### src/rtl/common_dffram_fifo_pkg.sv
// Shared constants and helpers for the DFF-based RAM used by the FIFO.
// Only the storage macro's bit-enable geometry lives here; FIFO pointer
// and flag logic is kept local to the FIFO itself.
package common_dffram_fifo_pkg;

  // Each write-enable bit on the storage covers one lane of this many bits.
  localparam int DFFRAM_BE_GRAIN = 8;

  // Number of write-enable lanes needed to cover a data word.
  // A partial top lane still gets its own enable bit.
  function automatic int dffram_be_width(input int data_width);
    return (data_width + DFFRAM_BE_GRAIN - 1) / DFFRAM_BE_GRAIN;
  endfunction

endpackage

### src/rtl/common_dffram_2a1wb1r.sv
// Flip-flop RAM with one write port (port a, lane write-enables) and one
// asynchronous read port (port b). Array contents are never reset; the
// active-high rst only blocks writes while the owner is held in reset.
module common_dffram_2a1wb1r
  import common_dffram_fifo_pkg::*;
#(
  parameter int DATA_WIDTH = 8,
  parameter int ADDR_WIDTH = 2,
  parameter int DEPTH      = 4,
  parameter int BE_WIDTH   = dffram_be_width(DATA_WIDTH)
) (
  input  logic                  clk,
  input  logic                  rst,
  input  logic                  ena,
  input  logic [BE_WIDTH-1:0]   wea,
  input  logic [ADDR_WIDTH-1:0] addra,
  input  logic [DATA_WIDTH-1:0] dina,
  input  logic [ADDR_WIDTH-1:0] addrb,
  output logic [DATA_WIDTH-1:0] doutb
);

  logic [DATA_WIDTH-1:0] mem [DEPTH];

  // Write port: each data bit is written only when its lane enable is set.
  always_ff @(posedge clk) begin
    if (!rst && ena) begin
      for (int i = 0; i < DATA_WIDTH; i++) begin
        if (wea[i / DFFRAM_BE_GRAIN]) begin
          mem[addra][i] <= dina[i];
        end
      end
    end
  end

  // Read port: combinational, so the word at addrb is visible immediately.
  always_comb begin
    doutb = mem[addrb];
  end

endmodule

### src/rtl/common_dffram_fifo.sv
// Show-ahead synchronous FIFO built on a flip-flop RAM.
//
// Handshake: a transfer happens on a rising edge where valid && ready are
// both high on that side. in_ready is !full and never looks at out_ready,
// so there is no combinational path from consumer to producer. out_valid
// is !empty and out_data is the oldest entry, read straight from storage.
//
// Occupancy comes only from the two registered pointers, each one bit
// wider than the storage address; the extra MSB is the wrap bit that
// tells full apart from empty when the low bits match.
module common_dffram_fifo
  import common_dffram_fifo_pkg::*;
#(
  parameter int FIFO_DATA_WIDTH = 8,
  parameter int FIFO_ADDR_WIDTH = 2
) (
  input  logic                       clk,
  input  logic                       reset,
  input  logic                       flush,
  input  logic                       in_valid,
  input  logic [FIFO_DATA_WIDTH-1:0] in_data,
  output logic                       in_ready,
  output logic                       out_valid,
  output logic [FIFO_DATA_WIDTH-1:0] out_data,
  input  logic                       out_ready,
  output logic [FIFO_ADDR_WIDTH:0]   count,
  output logic                       full,
  output logic                       empty
);

  localparam int DEPTH    = 1 << FIFO_ADDR_WIDTH;
  localparam int PTR_W    = FIFO_ADDR_WIDTH + 1;
  localparam int BE_WIDTH = dffram_be_width(FIFO_DATA_WIDTH);
  localparam logic [PTR_W-1:0] PTR_ONE = PTR_W'(1);

  logic [PTR_W-1:0]    wptr;
  logic [PTR_W-1:0]    rptr;
  logic                push;
  logic                pop;
  logic                storage_rst;
  logic [BE_WIDTH-1:0] wea_all;

  // Flags, occupancy and handshake qualifiers, all from the registered pointers.
  always_comb begin
    full      = (wptr[FIFO_ADDR_WIDTH] != rptr[FIFO_ADDR_WIDTH]) &&
                (wptr[FIFO_ADDR_WIDTH-1:0] == rptr[FIFO_ADDR_WIDTH-1:0]);
    empty     = (wptr == rptr);
    count     = wptr - rptr;
    in_ready  = !full;
    out_valid = !empty;
    push      = in_valid && in_ready;
    pop       = out_valid && out_ready;
  end

  // Pointer update: flush wins over any push or pop in the same cycle.
  always_ff @(posedge clk or negedge reset) begin
    if (!reset) begin
      wptr <= '0;
      rptr <= '0;
    end else if (flush) begin
      wptr <= '0;
      rptr <= '0;
    end else begin
      if (push) begin
        wptr <= wptr + PTR_ONE;
      end
      if (pop) begin
        rptr <= rptr + PTR_ONE;
      end
    end
  end

  // Storage takes an active-high reset and always writes full words.
  always_comb begin
    storage_rst = ~reset;
    wea_all     = '1;
  end

  common_dffram_2a1wb1r #(
    .DATA_WIDTH (FIFO_DATA_WIDTH),
    .ADDR_WIDTH (FIFO_ADDR_WIDTH),
    .DEPTH      (DEPTH),
    .BE_WIDTH   (BE_WIDTH)
  ) u_storage (
    .clk   (clk),
    .rst   (storage_rst),
    .ena   (push),
    .wea   (wea_all),
    .addra (wptr[FIFO_ADDR_WIDTH-1:0]),
    .dina  (in_data),
    .addrb (rptr[FIFO_ADDR_WIDTH-1:0]),
    .doutb (out_data)
  );

endmodule

### config.mk
export PLATFORM = asap7
export DESIGN_NAME = common_dffram_fifo
export DESIGN_NICKNAME = d
export VERILOG_FILES = /design/src/rtl/common_dffram_fifo_pkg.sv /design/src/rtl/common_dffram_2a1wb1r.sv /design/src/rtl/common_dffram_fifo.sv
export SDC_FILE = /design/constraint.sdc
export NUM_CORES = 1
export LEC_CHECK = 0
export BUFFER_PORTS_ARGS = -buffer_cell BUFx2_ASAP7_75t_R
export CORE_AREA = 1 1 8.7 8.9
export CORNER = WC
export CTS_CLUSTER_DIAMETER = 25
export CTS_CLUSTER_SIZE = 20
export DETAILED_ROUTE_END_ITERATION = 7
export DIE_AREA = 0 0 9.7 9.9
export PLACE_DENSITY = 0.73
export SLEW_MARGIN = 20
export SYNTH_ARGS = -nofsm -noshare
export SYNTH_HDL_FRONTEND = slang
export SYNTH_SLANG_ARGS = --single-unit
### constraint.sdc
# times in ps, capacitances in fF
create_clock -name clk -period 515 [get_ports clk]
set_input_delay 128.75 -clock clk [delete_from_list [all_inputs] [get_ports clk]]
set_output_delay 128.75 -clock clk [all_outputs]
set_load 5 [all_outputs]
Yosys cells after proc, flatten, opt, wreduce, memory -nomap -nowiden
Memory sizes are Yosys's and may differ from the RTL's.
Cells that the tools add are included.
- memories kept: 1
- register bits: 6
- output and inout bits: 15
- input port bits: 13
- memory bits (writable): 32
- add/subtract/negate cells: 3
- reduce and logical (&&, ||, !) cells: 8
- eq/ne operators: 3
- muxes and demuxes: 6
- memory list (memory ; words ; width ; rd ports ; clocked after memory_dff ; wr ports ; line ; RTL):
    u_storage.mem ; 4 ; 8 ; 1 ; 0 ; 1 ; common_dffram_2a1wb1r.sv:22 ; logic [DATA_WIDTH-1:0] mem [DEPTH];
- operators with widths (operator ; count):
    $mux 3 ; 4
    $add 3x1->3 const B ; 2
    $logic_and 1x1->1 ; 4
    $reduce_bool 2->1 ; 2
    $eq 3x3->1 ; 1
    $sub 3x3->3 ; 1
    $eq 2x2->1 ; 1
    $logic_not 1->1 ; 2
    $mux 1 ; 2
    $ne 1x1->1 ; 1

Depth between registers and ports, before layout
Gate-level depths: netlist (run 1).
- depth in word-level cells: 7
- gate-level depth with buffers: 7

Modules after synthesis
A second synthesis (run 1) with hierarchy kept.
- cell total of the unflattened synthesis: 239
- area, all modules: 29.918 µm²
- by module, submodules not included (module ; area an instance (µm²) ; sequential area each (µm²) ; cells each ; times used):
    common_dffram_2a1wb1r ; 23.445 ; 9.331 ; 192 ; 1
    common_dffram_fifo ; 6.474 ; 2.274 ; 47 ; 1

Worst setup path before layout (run 1)
No wires, ideal clock.
- path type: register -> output
- from: reg rptr[0]
- to: out out_valid
- path buffers: 2
- stages on the path, launching flop included: 6
- required time: 386.2 ps
- path slack: 63.0 ps
- arrival time: 323.3 ps
- path through: DFFASRHQNx1 > BUFx12f > XNOR2x1 > AND3x1 > BUFx2 > INVx1
- word-level cells in the longest chain between the ends: 2
- RTL lines (item ; line ; RTL):
    start: declaration ; common_dffram_fifo.sv:37 ; logic [PTR_W-1:0] rptr;
    start signal: assignment ; common_dffram_fifo.sv:68 ; rptr <= rptr + PTR_ONE;
    $eq 3x3->1 ; common_dffram_fifo.sv:47 ; empty = (wptr == rptr);
    via empty ; common_dffram_fifo.sv:28 ; output logic empty
    $logic_not 1->1 ; common_dffram_fifo.sv:50 ; out_valid = !empty;
    end: declaration ; common_dffram_fifo.sv:23 ; output logic out_valid,
The timed path passes the listed nets, and every way through them passes these cells.

Worst setup path in the final report (run 1)
- from: reg rptr[0]
- to: out count[2]
- word-level cells in the longest chain between the ends: 1
- RTL lines (item ; line ; RTL):
    $sub 3x3->3 ; common_dffram_fifo.sv:48 ; count = wptr - rptr;
    end: declaration ; common_dffram_fifo.sv:26 ; output logic [FIFO_ADDR_WIDTH:0] count,
No other way between the ends.

==> results.json, run 1 <==
{
  "status": "finished, violations left",
  "violations": "setup timing",
  "worstPathRequired_ps": 386,
  "fin_cells": 340,
  "synth-seq-cells": 38,
  "relSlewSlack_pct": 60.1,
  "seq_power_share_pct": 38.4,
  "final_util_pct": 61.4,
  "power.net_switching_uw": 102,
  "cts_root_buf": "BUFx2",
  "grt_pass1_vias": 2016,
  "synth_area_um2": 29.8,
  "rrSetupSlack_ps": 40,
  "h-tree-depth": 2,
  "worstSkewPairLatency_ps": 82,
  "p_clk_share_pct": 12.3,
  "syn2layout_area_growth_pct": 19.2,
  "worst_slack_ps": -7.96,
  "worst_pin_slew_ps": 128,
  "synthCells": 237,
  "post-place-cells": 314,
  "fp.dieH_um": 9.90,
  "reg2reg_from": "wptr[2]",
  "wirelength_um": 560,
  "ios": 28,
  "drc": 0,
  "drt_iter0_markers": 28,
  "grt_max_degree": 22,
  "total_power_uw": 286,
  "finClkSkew_ps": 8.46,
  "cts_buffer_depth": 2,
  "hpwl_um": 394,
  "crit_type": "reg2out",
  "drive_gt1_share_pct": 43.7,
  "cts_tree": "done",
  "arrival_ps": 394,
  "final_antenna_net_count": 0,
  "p_comb_share_pct": 49.3,
  "endpoint_kind": "output pin",
  "hold_path_class": "in2async",
  "synth.distinct_cells": 30,
  "maxCapViolations": 0,
  "ys.warnings.count": 1,
  "p_leak_nw": 418,
  "max_freq_mhz": 1910,
  "diodes": 0,
  "grt_pass1_wl_um": 928,
  "p_int_uw": 183,
  "ys.flop_type": "DFFHQNx1",
  "cp-start-kind": "register",
  "worst_r2r_endpoint": "wptr[1]",
  "cp-startpoint": "rptr[0]",
  "post-place-ws_ps": 49.5,
  "die_w_um": 9.70,
  "port_buffers": 27,
  "nets": 297,
  "rsz0062_at_grt": "true",
  "syn-mean-instance-area_um2": 0.126,
  "swShare_pct": 35.7,
  "core_area_um2": 58.0,
  "clock_sinks": 38,
  "grt-ovfl-total": 0,
  "clk_pin_slew_ps": 59,
  "min_period_ps": 523,
  "worstSetupEndpoint": "count[2]",
  "dieArea_um2": 96.0,
  "finalHoldViolCount": 0,
  "ir_worst_vdd_uv": 1810,
  "ys_seq_area_share_pct": 38.9,
  "async_reset_ff_share_pct": 15.8,
  "crit_fanout": 5,
  "power_density_nw_per_um2": 8040,
  "rows": 28,
  "setup_violations": 9,
  "grtUsageTotal_pct": 7.44,
  "viasPerCell": 6.44,
  "dr.pass1.iters": 3,
  "cts_buffers": 5,
  "place_congestion": 0.538,
  "min_period_over_period_pct": 102,
  "r2r_cells": 6,
  "wl_per_cell_um": 1.65,
  "via_count": 2190,
  "initial_core_util_pct": 51.5,
  "timing.final.max_slew_violations": 0
}
worst min path at each step:
stage / start / end / cells past startpoint
floorplan: u_storage.mem[3][0] / u_storage.mem[3][0] / 2
detailed placement: u_storage.mem[3][1] / u_storage.mem[3][1] / 2
global route: reset / rptr[1] / 1
global placement: u_storage.mem[3][0] / u_storage.mem[3][0] / 2
CTS: reset / rptr[2] / 1
finish: reset / rptr[2] / 1
logic make-up after synthesis:
logic type      synth area share, %
compound gates                 23.3
simple gates                   23.1
other cells                   0.147
flops                          38.9
xor+xnor                       3.81
fa+ha+maj                     0.684
buf+inv                        10.1
final cells by class:
class,instances,area (µm²)
clock inverter,3,0.248
tie,6,0.262
timing repair buffer,49,4.36
multi-input combinational,148,15.4
inverter,35,1.68
clock buffer,5,0.365
tap,56,1.63
sequential,38,11.6
fill,320,22.4
timing repair:
item / CTS / global route
cloned: 2 / 0
setup buffers: 13 / 3
endpoints found under the setup margin: 14 / 13
resized for setup: 25 / 12
pin swaps: 5 / 6
hold buffers: 0 / 0
layer usage:
| metal | vias up | track usage, % | wire [µm] |
|---|---|---|---|
| M1 | 865 | - | - |
| M2 | 1164 | 17.6 | 226 |
| M3 | 130 | 13.6 | 255 |
| M4 | 31 | 2.32 | 54 |
| M5 | 0 | 2.95 | 23 |
| M6 | 0 | 0 | 0 |
| M7 | - | 0 | 0 |
stage by stage:
step,area [µm²],TNS [ps],hold slack [ps]
after CTS,34.9,-66.7,31.4
after global placement,32.6,0,100
final,35.6,-41.0,32.3
after global routing,35.6,-164,26.6
after detailed placement,32.6,0,101
after floorplan,30.1,0,98.6
Yosys cell counts (3+ instances only):
library cell	n	share of area, %
OA211x2	10	3.9
XNOR2x2	4	2.1
NAND2x1	20	5.9
DFFHQNx1	32	31
BUFx3	4	1.2
NOR2x1	10	2.9
OA31x2	3	2.2
AND3x1	6	1.8
INVx1	33	4.8
OR3x1	30	8.8
OA21x2	32	11
AO21x1	16	4.7
NOR2x2	3	1.5
DFFASRHQNx1	6	7.6
BUFx2	9	2.2
state kept, by name, summed over array words and instances, names as in the netlist:
name / count
u_storage.mem: 32
rptr: 3
wptr: 3
power by group through the flow:
| stage | logic (mW) | clock network, mW | registers, mW |
|---|---|---|---|
| finish | 0.141 | 0.0352 | 0.110 |
| global route | 0.147 | 0.0372 | 0.111 |
| CTS | 0.137 | 0.0353 | 0.110 |
| detailed placement | 0.123 | 0 | 0.114 |
| global placement | 0.122 | 0 | 0.113 |
| floorplan | 0.107 | 0 | 0.112 |
placed cells by master (no fill, tap or decap), drive strengths merged:
| cell type | instances |
|---|---|
| AND2 | 2 |
| AND3 | 7 |
| AND4 | 2 |
| AO21 | 18 |
| AO221 | 1 |
| BUF | 54 |
| DFFASRHQN | 6 |
| DFFHQN | 32 |
| FA | 1 |
| INV | 38 |
| NAND2 | 20 |
| NOR2 | 13 |
| OA21 | 32 |
| OA211 | 10 |
| OA31 | 3 |
| OAI21 | 1 |
| OR3 | 30 |
| OR4 | 1 |
| TIEHI | 6 |
| XNOR2 | 5 |
| XOR2 | 2 |
worst max-delay path: stages, from the launching register on:
cell and delay (ps):
DFFASRHQNx1 105, BUFx6f 43, INVx5 14, NAND2x2 13, FAx1 40, XNOR2x2 67
BUFx6f 30
Power figures use the tool's default switching activity.
==> run 2: changes to the inputs <==
SETUP_SLACK_MARGIN = 30.0   (was not set)
==> results.json, run 2 (same netlist as run 1, synthesis figures left out) <==
{
  "status": "finished, violations left",
  "violations": "setup timing",
  "crit_type": "reg2out",
  "worstSetupEndpoint": "count[2]",
  "via_count": 2217,
  "regMostFlops": "u_storage.mem",
  "crit_fanout": 5,
  "grtUsageTotal_pct": 7.68,
  "drt_iter0_markers": 33,
  "final_cell_mix": "35 x BUFx2, 32 x OA21x2, 32 x DFFHQNx1",
  "rrSetupSlack_ps": 42,
  "r2r_cells": 7,
  "nets": 303,
  "swShare_pct": 35.5,
  "maxCapViolations": 0,
  "fillers": 303,
  "rsz0062_at_grt": "true",
  "clock_sinks": 38,
  "largest_reg_flops": 32,
  "worst_slack_ps": -9.84,
  "power.net_switching_uw": 104,
  "arrival_ps": 396,
  "hpwl_um": 394,
  "top_regs": "u_storage.mem: 32 flops, rptr: 3 flops, wptr: 3 flops",
  "diodes": 0,
  "p_int_uw": 188,
  "power_density_nw_per_um2": 8050,
  "grt-ovfl-total": 0,
  "hold_path_class": "in2async",
  "crit_path_frequent_cell": "BUFx6f",
  "worst_pin_slew_ps": 127,
  "seqCellArea_um2": 11.6,
  "final_common_cell": "BUFx2",
  "final_util_pct": 62.7,
  "place_area_um2": 32.6,
  "die_w_um": 9.70,
  "crit_family": "flip-flops",
  "dr.pass1.iters": 2,
  "grt_pass1_vias": 2044,
  "crit_slowest_cell": "DFFASRHQNx1",
  "final_cell_area_um2": 36.3,
  "clk_pin_slew_ps": 59,
  "ios": 28,
  "path_buf_inv": 3,
  "cts_buffers": 5,
  "finClkSkew_ps": 7.78,
  "max_freq_mhz": 1910,
  "cp-start-kind": "register",
  "p_clk_share_pct": 12.0,
  "place_congestion": 0.538,
  "crit_cells": 6,
  "worst_r2r_endpoint": "wptr[1]",
  "min_period_ps": 525,
  "worstPathRequired_ps": 386,
  "endpoint_kind": "output pin",
  "fp.dieH_um": 9.90,
  "cts_tree": "done",
  "ir_worst_vdd_uv": 1830,
  "fin_cells": 346,
  "final_antenna_net_count": 0,
  "p_leak_nw": 437,
  "viasPerCell": 6.41,
  "relSlewSlack_pct": 60.2,
  "worstSkewPairLatency_ps": 81,
  "initial_core_util_pct": 51.5,
  "wl_per_cell_um": 1.67,
  "dieArea_um2": 96.0,
  "setup_violations": 9,
  "core_area_um2": 58.0,
  "seq_power_share_pct": 37.5,
  "crit_chain": "BUFx6f > INVx5 > NAND2x2 > FAx1 > XNOR2x2 > BUFx6f",
  "h-tree-depth": 2,
  "grt_max_degree": 22,
  "timing.final.max_slew_violations": 0,
  "finalHoldViolCount": 0,
  "grt_pass1_wl_um": 960,
  "cts_root_buf": "BUFx2",
  "rows": 28,
  "max_stage_delay_ps": 105,
  "drive_gt1_share_pct": 44.8,
  "total_power_uw": 292,
  "multi_input_area_um2": 15.4,
  "cts_buffer_depth": 2,
  "drc": 0,
  "port_buffers": 27,
  "p_comb_share_pct": 50.5,
  "cp-startpoint": "rptr[0]",
  "wirelength_um": 577,
  "min_period_over_period_pct": 102,
  "post-place-cells": 314,
  "syn2layout_area_growth_pct": 21.8,
  "reg2reg_from": "rptr[1]",
  "tns_ps": -44.3
}
## run 2: how the worst min path moves through the flow
stage | from | end | slack [ps] | cells after the start
2_1_floorplan | u_storage.mem[3][0] | u_storage.mem[3][0] | 99 | 2
3_3_place_gp | u_storage.mem[3][0] | u_storage.mem[3][0] | 100 | 2
3_5_place_dp | u_storage.mem[3][1] | u_storage.mem[3][1] | 101 | 2
4_1_cts | reset | rptr[2] | 31 | 1
5_1_grt | reset | rptr[1] | 26 | 1
6_report | reset | wptr[2] | 33 | 1
## run 2: repair_timing
item                                    in CTS  in global routing
hold buffers                                 0                  0
pin swaps                                    6                  4
resized for setup                           47                  4
endpoints found under the setup margin      15                 18
setup buffers                               17                  5
gates cloned                                 2                  0
## run 2: worst register-to-register path: cells and delay by family, from the launching register on
kind	cells	stage delay (ps)
flops	1	97
simple gates	3	122
buf+inv	3	173
xor+xnor	1	56
## run 2: power groups by stage
stage	clock network (mW)	logic [mW]	registers, mW
floorplan	0	0.107	0.112
global placement	0	0.122	0.113
global route	0.0373	0.154	0.111
CTS	0.0353	0.144	0.110
detailed placement	0	0.123	0.114
finish	0.0352	0.148	0.110
## run 2: final cells by class
cell class / count / area share, %
Tie cell: 6 / 0.722
Multi-Input combinational cell: 148 / 42.4
Tap cell: 56 / 4.49
Clock inverter: 3 / 0.682
Timing Repair Buffer: 55 / 14.0
Inverter: 35 / 4.69
Clock buffer: 5 / 1.00
Sequential cell: 38 / 31.9
## run 2: through the flow
stage               setup WS [ps]  hold WS (ps)
finish                      -9.84          32.6
global route                -21.8          26.5
CTS                         -8.74          31.4
detailed placement           49.5           101
global placement             57.6           100
floorplan                    63.0          98.6
## run 2: routing by layer
| metal | GRT usage, % | vias up | wire length [µm] | share of wire (%) |
|---|---|---|---|---|
| M3 | 14.2 | 121 | 261 | 45 |
| M4 | 2.32 | 28 | 50 | 8.7 |
| M1 | - | 878 | - | - |
| M5 | 2.86 | 0 | 24 | 4.2 |
| M6 | 0 | 0 | 0 | 0 |
| M7 | 0 | - | 0 | 0 |
| M2 | 18.2 | 1190 | 240 | 42 |
==> run 3: changes to the inputs <==
CELL_PAD_IN_SITES_DETAIL_PLACEMENT = 1   (was not set)
CELL_PAD_IN_SITES_GLOBAL_PLACEMENT = 2   (was not set)
CORE_AREA = 1 1 10 10.2   (was 1 1 8.7 8.9)
DIE_AREA = 0 0 11 11.2   (was 0 0 9.7 9.9)
PLACE_DENSITY = not set   (was 0.73)
PLACE_DENSITY_LB_ADDON = 0.1   (was not set)
==> results.json, run 3 (same netlist as run 1, synthesis figures left out) <==
{
  "cp-start-kind": "register",
  "arrival_ps": 395,
  "viasPerCell": 6.26,
  "finClkSkew_ps": 7.09,
  "wl_per_cell_um": 1.85,
  "cts_buffer_depth": 2,
  "wirelength_um": 650,
  "crit_path_frequent_cell": "BUFx6f",
  "crit_chain": "BUFx6f > INVx4 > NAND2x2 > FAx1 > XNOR2x2 > BUFx6f",
  "grtUsageTotal_pct": 6.62,
  "nets": 299,
  "die_w_um": 11,
  "ir_worst_vdd_uv": 1560,
  "drive_gt1_share_pct": 43.2,
  "drc": 0,
  "endpoint_kind": "output pin",
  "port_buffers": 27,
  "cts_root_buf": "BUFx2",
  "worst_pin_slew_ps": 131,
  "largest_reg_flops": 32,
  "hold_buffers": 0,
  "ios": 28,
  "clk_pin_slew_ps": 53,
  "grt_pass1_wl_mm": 1.01,
  "max_freq_mhz": 1910,
  "crit_fanout": 4,
  "max_stage_delay_ps": 110,
  "path_buf_inv": 3,
  "dr.pass1.iters": 2,
  "min_period_ps": 524,
  "min_period_over_period_pct": 102,
  "worstSkewPairLatency_ps": 79,
  "final_antenna_net_count": 0,
  "post-place-ws_ps": 52.3,
  "top_regs": "u_storage.mem: 32 flops, rptr: 3 flops, wptr: 3 flops",
  "worst_slack_ps": -8.79,
  "violations": "setup timing",
  "h-tree-depth": 2,
  "place_congestion": 0.542,
  "dieArea_um2": 123,
  "via_count": 2197,
  "setup_violations": 9,
  "hold_path_class": "in2async",
  "maxCapViolations": 0,
  "regMostFlops": "u_storage.mem",
  "grt_pass1_vias": 2028,
  "cts_tree": "done",
  "cts_buffers": 5,
  "diodes": 0,
  "relSlewSlack_pct": 58.9,
  "fin_hold_ws_ps": 37.8,
  "crit_slowest_cell": "DFFASRHQNx1",
  "finalHoldViolCount": 0,
  "rows": 33,
  "crit_type": "reg2out",
  "syn2layout_area_growth_pct": 22.0,
  "core_area_um2": 79.9,
  "p_leak_nw": 443,
  "drt_iter0_markers": 44,
  "worstPathRequired_ps": 386,
  "crit_family": "flip-flops",
  "clock_sinks": 38,
  "grt_max_degree": 21,
  "final_cell_mix": "32 x OA21x2, 32 x DFFHQNx1, 31 x INVx1, 31 x BUFx2, 30 x OR3x1",
  "power_density_nw_per_um2": 8100,
  "status": "finished, violations left",
  "hpwl_um": 447,
  "initial_core_util_pct": 37.4,
  "timing.final.max_slew_violations": 0,
  "grt-ovfl-total": 0,
  "rsz0062_at_grt": "true",
  "fp.dieH_um": 11.2
}
run 3: cell types whose count changed in the layout (fill, tap and decap cells not counted), sizes merged:
| cell | previous run | this run |
|---|---|---|
| INV | 38 | 35 |
| BUF | 60 | 58 |
run 3: worst paths after layout:
path / startpoint / end / slack, ps / cells past startpoint
max: rptr[0] / count[2] / -9 / 6
min: reset / wptr[2] / 38 / 1
max reg2reg: rptr[0] / u_storage.mem[3][3] / 47 / 8
min reg2reg: u_storage.mem[1][0] / u_storage.mem[1][0] / 100 / 2
max in group asynchronous: reset / rptr[0] / 450 / 1
min in group clk: in_data[2] / u_storage.mem[0][2] / 81 / 2
run 3: repair_timing:
| action | 4_1_cts | 5_1_grt |
|---|---|---|
| pin swaps | 5 | 5 |
| setup buffers | 13 | 4 |
| gates resized for setup | 40 | 8 |
| endpoints found under the setup margin | 14 | 31 |
| gates cloned | 2 | 0 |
run 3: report_power, final:
part	leakage [nW]	switching, mW	internal (mW)	total (mW)
registers	111	0.0105	0.0990	0.110
logic	319	0.0666	0.0756	0.143
clock network	13.2	0.0222	0.0205	0.0428
total	443	0.0993	0.195	0.295
run 3: per-layer routing:
layer	up-vias	global-route usage, %	routed length [µm]
M1	868	-	-
M2	1232	16.6	311
M3	71	11.8	286
M4	26	1.95	32
M5	0	2.09	20
M6	0	0	0
M7	-	0	0
run 3: layout make-up:
type | instances | area (µm²)
Fill cell | 537 | 43.4
Multi-Input combinational cell | 148 | 15.3
Sequential cell | 38 | 11.6
Timing Repair Buffer | 51 | 4.93
Tap cell | 66 | 1.92
Inverter | 35 | 1.66
Clock buffer | 7 | 0.773
Tie cell | 6 | 0.262
run 3: per-stage QoR:
step           power, mW  util [%]  instance area, µm²  instances  TNS, ps
6_report           0.295      45.6                36.4        351    -57.5
5_1_grt            0.306      45.6                36.4        351     -222
4_1_cts            0.293      45.0                36.0        347    -58.8
3_5_place_dp       0.237      41.3                33.0        325        0
3_3_place_gp       0.237      41.3                33.0        325        0
2_1_floorplan      0.218         -                30.1        242        0
